==> config.mk <==
export PLATFORM = asap7
export DESIGN_NAME = wrr_arbiter
export DESIGN_NICKNAME = d
export VERILOG_FILES = /design/src/rtl/wrr_arbiter_pkg.sv /design/src/rtl/wrr_pick_first.sv /design/src/rtl/wrr_arbiter.sv
export SDC_FILE = /design/constraint.sdc
export NUM_CORES = 1
export LEC_CHECK = 0
export ABC_AREA = 0
export BUFFER_PORTS_ARGS = -buffer_cell BUFx4_ASAP7_75t_R
export CAP_MARGIN = 25
export CORE_MARGIN = 0.75
export CORE_UTILIZATION = 55
export CORNER = BC
export DETAILED_ROUTE_END_ITERATION = 7
export PLACE_DENSITY = 0.87
export SLEW_MARGIN = 20
export SYNTH_ARGS = -nofsm -noshare
export SYNTH_HDL_FRONTEND = slang
export SYNTH_SLANG_ARGS = --single-unit
==> constraint.sdc <==
# times in ps, capacitances in fF
create_clock -name clk -period 266 [get_ports clk]
set_input_delay 0 -clock clk [delete_from_list [all_inputs] [get_ports clk]]
set_output_delay 0 -clock clk [all_outputs]
set_load 1 [all_outputs]
==> src/rtl/wrr_arbiter_pkg.sv <==
// Shared types and helpers for the weighted round-robin arbiter.
package wrr_arbiter_pkg;

  typedef enum logic {
    IDLE = 1'b0,
    BUSY = 1'b1
  } state_e;

  // Wraps by comparing against the requester count, so non-power-of-two REQS is safe.
  function automatic int unsigned next_idx(input int unsigned idx, input int unsigned reqs);
    return (idx + 1 >= reqs) ? 0 : idx + 1;
  endfunction

endpackage

==> src/rtl/wrr_pick_first.sv <==
// Rotating-priority search: first requester at or after ptr, wrapping at REQS.
module wrr_pick_first
  import wrr_arbiter_pkg::*;
#(
  parameter int REQS  = 4,
  parameter int IDX_W = 2
) (
  input  logic [REQS-1:0]  reqs,
  input  logic [IDX_W-1:0] ptr,
  output logic             found,
  output logic [IDX_W-1:0] idx
);

  always_comb begin
    int unsigned c;
    found = 1'b0;
    idx   = '0;
    c     = 0;
    for (int unsigned k = 0; k < REQS; k++) begin
      c = 32'(ptr) + k;
      if (c >= REQS) c = c - REQS;
      if (!found && reqs[c[IDX_W-1:0]]) begin
        found = 1'b1;
        idx   = c[IDX_W-1:0];
      end
    end
  end

endmodule

==> src/rtl/wrr_arbiter.sv <==
// Weighted round-robin arbiter with registered one-hot grants and burst credits.
// Optional WRR_LOCK_EN adds lock_i, which holds the owner's grant without spending credit.
module wrr_arbiter
  import wrr_arbiter_pkg::*;
#(
  parameter int REQS     = 4,
  parameter int WEIGHT_W = 3
) (
  input  logic                     clk,
  input  logic                     rst,
  input  logic [REQS-1:0]          reqs_i,
  input  logic [REQS*WEIGHT_W-1:0] weights_i,
`ifdef WRR_LOCK_EN
  input  logic                     lock_i,
`endif
  output logic [REQS-1:0]          grants_o,
  output logic                     any_grant_o,
  output logic [$clog2(REQS)-1:0]  grant_idx_o
);

  localparam int IDX_W = $clog2(REQS);

  state_e              state_q;
  logic [IDX_W-1:0]    ptr_q;
  logic [IDX_W-1:0]    owner_q;
  logic [WEIGHT_W-1:0] credit_q;
  logic [REQS-1:0]     grants_q;
  logic                any_q;

  logic                lock_w;
  logic                keep;
  logic [IDX_W-1:0]    search_ptr;
  logic                pick_found;
  logic [IDX_W-1:0]    pick_idx;
  logic [WEIGHT_W-1:0] win_weight;
  logic [WEIGHT_W-1:0] credit_load;
  logic [REQS-1:0]     grant_vec;

`ifdef WRR_LOCK_EN
  assign lock_w = lock_i;
`else
  assign lock_w = 1'b0;
`endif

  // On release the search starts past the old owner in the same cycle, so there is no bubble.
  always_comb begin
    keep        = (state_q == BUSY) && reqs_i[owner_q] && ((credit_q != '0) || lock_w);
    search_ptr  = (state_q == BUSY) ? IDX_W'(next_idx(32'(owner_q), REQS)) : ptr_q;
    win_weight  = weights_i[32'(pick_idx)*WEIGHT_W +: WEIGHT_W];
    credit_load = (win_weight == '0) ? '0 : win_weight - WEIGHT_W'(1);
    grant_vec   = REQS'(1) << pick_idx;
  end

  wrr_pick_first #(
    .REQS  (REQS),
    .IDX_W (IDX_W)
  ) u_pick (
    .reqs  (reqs_i),
    .ptr   (search_ptr),
    .found (pick_found),
    .idx   (pick_idx)
  );

  always_ff @(posedge clk or posedge rst) begin
    if (rst) begin
      state_q  <= IDLE;
      ptr_q    <= '0;
      owner_q  <= '0;
      credit_q <= '0;
      grants_q <= '0;
      any_q    <= 1'b0;
    end else if (keep) begin
      if (!lock_w) credit_q <= credit_q - WEIGHT_W'(1);
    end else begin
      if (state_q == BUSY) ptr_q <= search_ptr;
      if (pick_found) begin
        state_q  <= BUSY;
        owner_q  <= pick_idx;
        credit_q <= credit_load;
        grants_q <= grant_vec;
        any_q    <= 1'b1;
      end else begin
        state_q  <= IDLE;
        grants_q <= '0;
        any_q    <= 1'b0;
      end
    end
  end

  assign grants_o    = grants_q;
  assign any_grant_o = any_q;
  assign grant_idx_o = owner_q;

endmodule

==> results.toml, run 1 <==
[flow_run]
cap_viol_max_count = 0

[sta]
max_freq_mhz = 3960
drv_slew = 0
tightest_slew_ps = 76.7
max_slew_margin_pct = 76.0
finalHoldViolations = 0
finalCritPeriodShare_pct = 94.9
fin_crit_ps = 252
setup_viol = 0
grt_setup_unrepaired = "no"
finalClockSkew_ps = 2.12
tns_ps = 0

[detailed_routing]
final_antenna_net_count = 0
first_iter_violations = 10
wl_m2_um = 115
routed_via_density = 6.63
wl_um = 323
wl_m4_um = 29
dr_total_vias = 1346
firstDrtPassIters = 2
wl_per_cell_um = 1.59
drc = 0
route.m3.wl_um = 163

[synth]
syn_area_per_cell_um2 = 0.122
ys_warn_count = 1
synth-async-reset-ratio_pct = 100
synth_ff_type = "DFFASRHQNx1"
syn_area_um2 = 15.4
yosysSeqAreaShare_pct = 29.6
syn_inst = 126
synth_cell_type_count = 33
ys_ff_latch = 12

[grt]
grt_overflow = 0
grt_pass1_vias = 1294
grt_max_degree = 13
grt_use_total_pct = 9.95
grt_pass1_wl_um = 555

[power_and_ir_drop]
vdd_drop_max_v = 0.0129
p_leak_nw = 10.5
power_mw = 0.626
power_density_nw_per_um2 = 31600

[worst_hold_path]
hp-class = "primary input to async pin"

[clocking]
cts_buffers = 3
cts_root_buf = "BUFx2"
ctsResizeCount = 0
clkTransAtPathRegs_ps = 18
clockBufferDepth = 2
h-tree-depth = 1
post_cts.repair.setup_buffers = 0
postCtsHoldBufs = 1
clkLatencyLatePin_ps = 30
cts_tree = "done"
clock-sinks = 12

[floorplanning]
fp-row-count = 19
io_pins = 25
dieArea_um2 = 46.0
die_h_um = 6.79
die_x_um = 6.79
initial_core_util_pct = 57.2
core_area_um2 = 26.9

[placement]
gp_congestion = 0.539
dp_cells = 198
portBuffers = 24
hpwl_um = 264
postPlaceCellArea_um2 = 19.3

[finish]
area_growth_pct = 28.7
finish.instance_area_um2 = 19.8
fill_cells = 148
antennaDiodeCount = 0
final_common_cell = "BUFx4"
drive_above_1_share_pct = 33.9
finalNetCount = 184
layout_common_cells = "BUFx4 (24), INVx1 (19), NAND2x1 (13)"
instances_no_fill = 203

[critical_path]
cpPeakStageDelay_ps = 41
cpMaxStageDelayCell = "DFFASRHQNx1"
cp-start-kind = "register"
required_ps = 283
worstPathCellList = "BUFx3 > NAND2x2 > OAI21x1 > AO32x1 > OR4x1 > NAND2x1 > AO32x2 > OA21x2 > AO221x2"
r2r_start = "any_grant_o"
crit_family = "compound AO/OA/AOI/OAI gates"
path_buf_inv = 1
cp-startpoint = "any_grant_o"
critPathCaptureType = "register"
path_class = "register to register"
arrival_ps = 269
path_max_fanout = 10

[status]
status = "completed"
-- routing by layer --
layer / global-route usage (%) / vias to the layer above / part of all wire, %
M5: 3.01 / 0 / 4.3
M6: 0 / 0 / 0
M2: 21.6 / 712 / 36
M4: 2.81 / 17 / 9.0
M1: - / 511 / -
M3: 21.0 / 106 / 50
M7: 0 / - / 0
-- cell usage after synthesis (all sizes together) (2+ instances only) --
master / count / area share [%]
OR5: 3 / 2.3
DFFASRHQN: 12 / 30
AOI21: 4 / 3.0
OR3: 3 / 1.7
AO21: 10 / 5.7
AND2: 4 / 2.7
OAI21: 7 / 5.3
NOR2: 4 / 2.3
AND4: 2 / 1.4
BUF: 5 / 2.9
AOI211: 4 / 4.6
OA211: 2 / 1.5
AO22: 2 / 1.7
OR4: 4 / 2.8
OR2: 2 / 1.1
AND3: 6 / 3.4
OA21: 7 / 4.6
INV: 21 / 6.4
AO32: 3 / 2.4
AND5: 3 / 2.3
NAND2: 14 / 8.3
-- where the power goes --
part / total [mW] / internal (mW) / switching (mW) / leakage [nW]
Combinational: 0.432 / 0.216 / 0.216 / 8.84
Sequential: 0.138 / 0.112 / 0.0269 / 1.39
Clock: 0.0553 / 0.0320 / 0.0233 / 0.283
Total: 0.626 / 0.360 / 0.266 / 10.5
-- flip-flops by register name, indices dropped and copies added, names as in the netlist --
register	count
any_grant_o	1
credit_q	3
grants_o	4
grant_idx_o	2
ptr_q	2
-- stage by stage --
| stage | util (%) | hold WS, ps | setup slack, ps |
|---|---|---|---|
| 3_5_place_dp | 71.8 | 23.8 | 19.8 |
| 3_3_place_gp | 71.8 | 23.0 | 25.4 |
| 5_1_grt | 73.6 | 2.29 | 10.8 |
| 2_1_floorplan | - | 1.07 | 21.9 |
| 4_1_cts | 73.6 | 1.74 | 16.9 |
| 6_report | 73.6 | 0.996 | 13.6 |
-- logic make-up (layout without fill, tap and decap cells) --
logic type                count (synthesis)  after routing  share of synthesized area [%]
xor gates and xnor gates                  1              1                           1.14
and+or+nand+nor                          45             45                           28.3
DFF                                      12             12                           29.6
buffers and inverters                    26             54                           9.30
other                                     1             12                          0.285
AOI/OAI and AO/OA                        41             41                           31.4
-- final cells by class --
type	count	area, µm²	share of cell area (%)
Multi-Input combinational cell	87	9.35	47.3
Sequential cell	12	4.55	23.0
Timing Repair Buffer	29	2.87	14.5
Tap cell	38	1.11	5.60
Inverter	21	0.977	4.94
Tie cell	12	0.525	2.65
Clock buffer	4	0.394	1.99
-- final timing paths --
path	to	slack (ps)	cells after the start
min in group clk	credit_q[2]	9	4
max in group asynchronous	grants_o[0]	250	3
worst max register to register	credit_q[0]	14	9
worst max-delay path	credit_q[0]	14	9
worst min-delay path	grant_idx_o[1]	1	3
worst min register to register	grants_o[2]	48	2
-- worst reg2reg max path, stage by stage (launching register included) --
cell and delay, ps:
DFFASRHQNx1 41, BUFx3 24, NAND2x2 17, OAI21x1 8
AO32x1 29, OR4x1 41, NAND2x1 12, AO32x2 28
OA21x2 18, AO221x2 20
No activity file was read; power rests on OpenSTA's default activity.
==> run 2, diff against run 1 <==
- CORE_UTILIZATION: 55 -> 57
- CTS_BUF_LIST: default -> BUFx8_ASAP7_75t_R
- PLACE_DENSITY: 0.87 -> 0.89
==> run 2 against run 1 <==
Maximum frequency grew 0.95%; largest cell class unchanged; clock power grew 67%; sequential power about the same.
==> results.toml, run 2 (same netlist as run 1, synthesis figures left out) <==
[status]
status = "completed"

[finish]
multi_input_area_um2 = 9.35
layout_common_cells = "BUFx4 (24), INVx1 (19), NAND2x1 (13)"
drive_above_1_share_pct = 33.9
seq_area_um2 = 4.55
area_growth_pct = 30.6
final_common_cell = "BUFx4"
fin_util_pct = 75.5
antennaDiodeCount = 0
fill_cells = 155
largest_reg_flops = 4
finalNetCount = 184

[worst_hold_path]
hp-class = "primary input to async pin"

[critical_path]
path_max_fanout = 10
rrSetupSlack_ps = 16
arrival_ps = 269
path_class = "register to register"
cp-startpoint = "any_grant_o"
required_ps = 285
critPathCaptureType = "register"
cp-start-kind = "register"
r2r_start = "any_grant_o"

[floorplanning]
initial_core_util_pct = 57.8
die_h_um = 6.69
die_x_um = 6.69
dieArea_um2 = 44.8
core_area_um2 = 26.6
io_pins = 25
fp-row-count = 19

[sta]
drv_slew = 0
tns_ps = 0
finalHoldViolations = 0
max_slew_margin_pct = 77.0
finalClockSkew_ps = 0.783
tightest_slew_ps = 73.5
finalCritPeriodShare_pct = 94.0
max_freq_mhz = 4000
setup_viol = 0
grt_setup_unrepaired = "no"
fin_crit_ps = 250

[grt]
grt_use_total_pct = 9.76
grt_pass1_wl_um = 535
grt_max_degree = 13
use_m4_pct = 1.47
grt_pass1_vias = 1248
gr-usage-m3_pct = 21.5
grt_use_m2_pct = 21.0
grt_overflow = 0
top_usage_layer = "M3"

[clocking]
clkTransAtPathRegs_ps = 9
postCtsHoldBufs = 1
cts_root_buf = "BUFx8"
post_cts.repair.setup_buffers = 0
ctsResizeCount = 0
clkLatencyLatePin_ps = 32
cts_tree = "done"
clockBufferDepth = 2
clock-sinks = 12
cts_buffers = 3
h-tree-depth = 1

[placement]
portBuffers = 24
gp_congestion = 0.518
hpwl_um = 260

[detailed_routing]
routed_via_density = 6.62
route.m3.wl_um = 166
wl_m4_um = 31
wl_m2_um = 104
final_antenna_net_count = 0
firstDrtPassIters = 4
wl_per_cell_um = 1.55
dr_total_vias = 1344
wl_um = 315
first_iter_violations = 26
drc = 0

[power_and_ir_drop]
p_leak_nw = 10.8
power_density_nw_per_um2 = 33000
vdd_drop_max_v = 0.0142

[flow_run]
cap_viol_max_count = 0
[run 2: cell count changes in the layout (fill, tap and decap cells not counted)]
cell   before  now
BUFx2       4    1
BUFx8       1    4
[run 2: path summary, 6_finish.rpt]
check / to / cells past startpoint
max reg2reg: credit_q[0] / 9
min: ptr_q[1] / 3
max in group asynchronous: credit_q[1] / 3
min reg2reg: grants_o[0] / 2
max: credit_q[0] / 9
min in group clk: credit_q[2] / 4
[run 2: critical path, cell delays in order, from the launching register on]
cell         delay, ps
DFFASRHQNx1         38
BUFx3               24
NAND2x2             15
OAI21x1              7
AO32x1              29
OR4x1               42
NAND2x1             12
AO32x2              28
OA21x2              18
AO221x2             20
[run 2: layout make-up]
cell class / instances / share of cell area (%)
sequential: 12 / 22.7
clock buffer: 4 / 3.49
tap: 38 / 5.52
tie: 12 / 2.61
timing repair buffer: 29 / 14.3
multi-input combinational: 87 / 46.6
inverter: 21 / 4.87
[run 2: power breakdown]
part           total (mW)  switching, mW  internal [mW]
combinational       0.432          0.216          0.216
clock              0.0923         0.0246         0.0677
sequential          0.139         0.0264          0.112
[run 2: per-layer routing]
metal | up-vias | part of all wire [%]
M7 | - | 0
M5 | 0 | 4.1
M2 | 724 | 33
M6 | 0 | 0
M1 | 511 | -
M3 | 96 | 53
M4 | 13 | 9.8
[run 2: stage by stage]
stage                     power [mW]  worst slack [ps]  cells  instance area, µm²  hold slack, ps
after floorplan                0.496              21.9    137                15.8            1.07
after global placement         0.559              24.5    198                19.3            21.5
after detailed placement       0.568              20.0    198                19.3            22.2
after CTS                      0.662              18.3    203                20.1           0.493
after global routing           0.688              9.04    203                20.1            2.18
final                          0.663              16.0    203                20.1           0.713
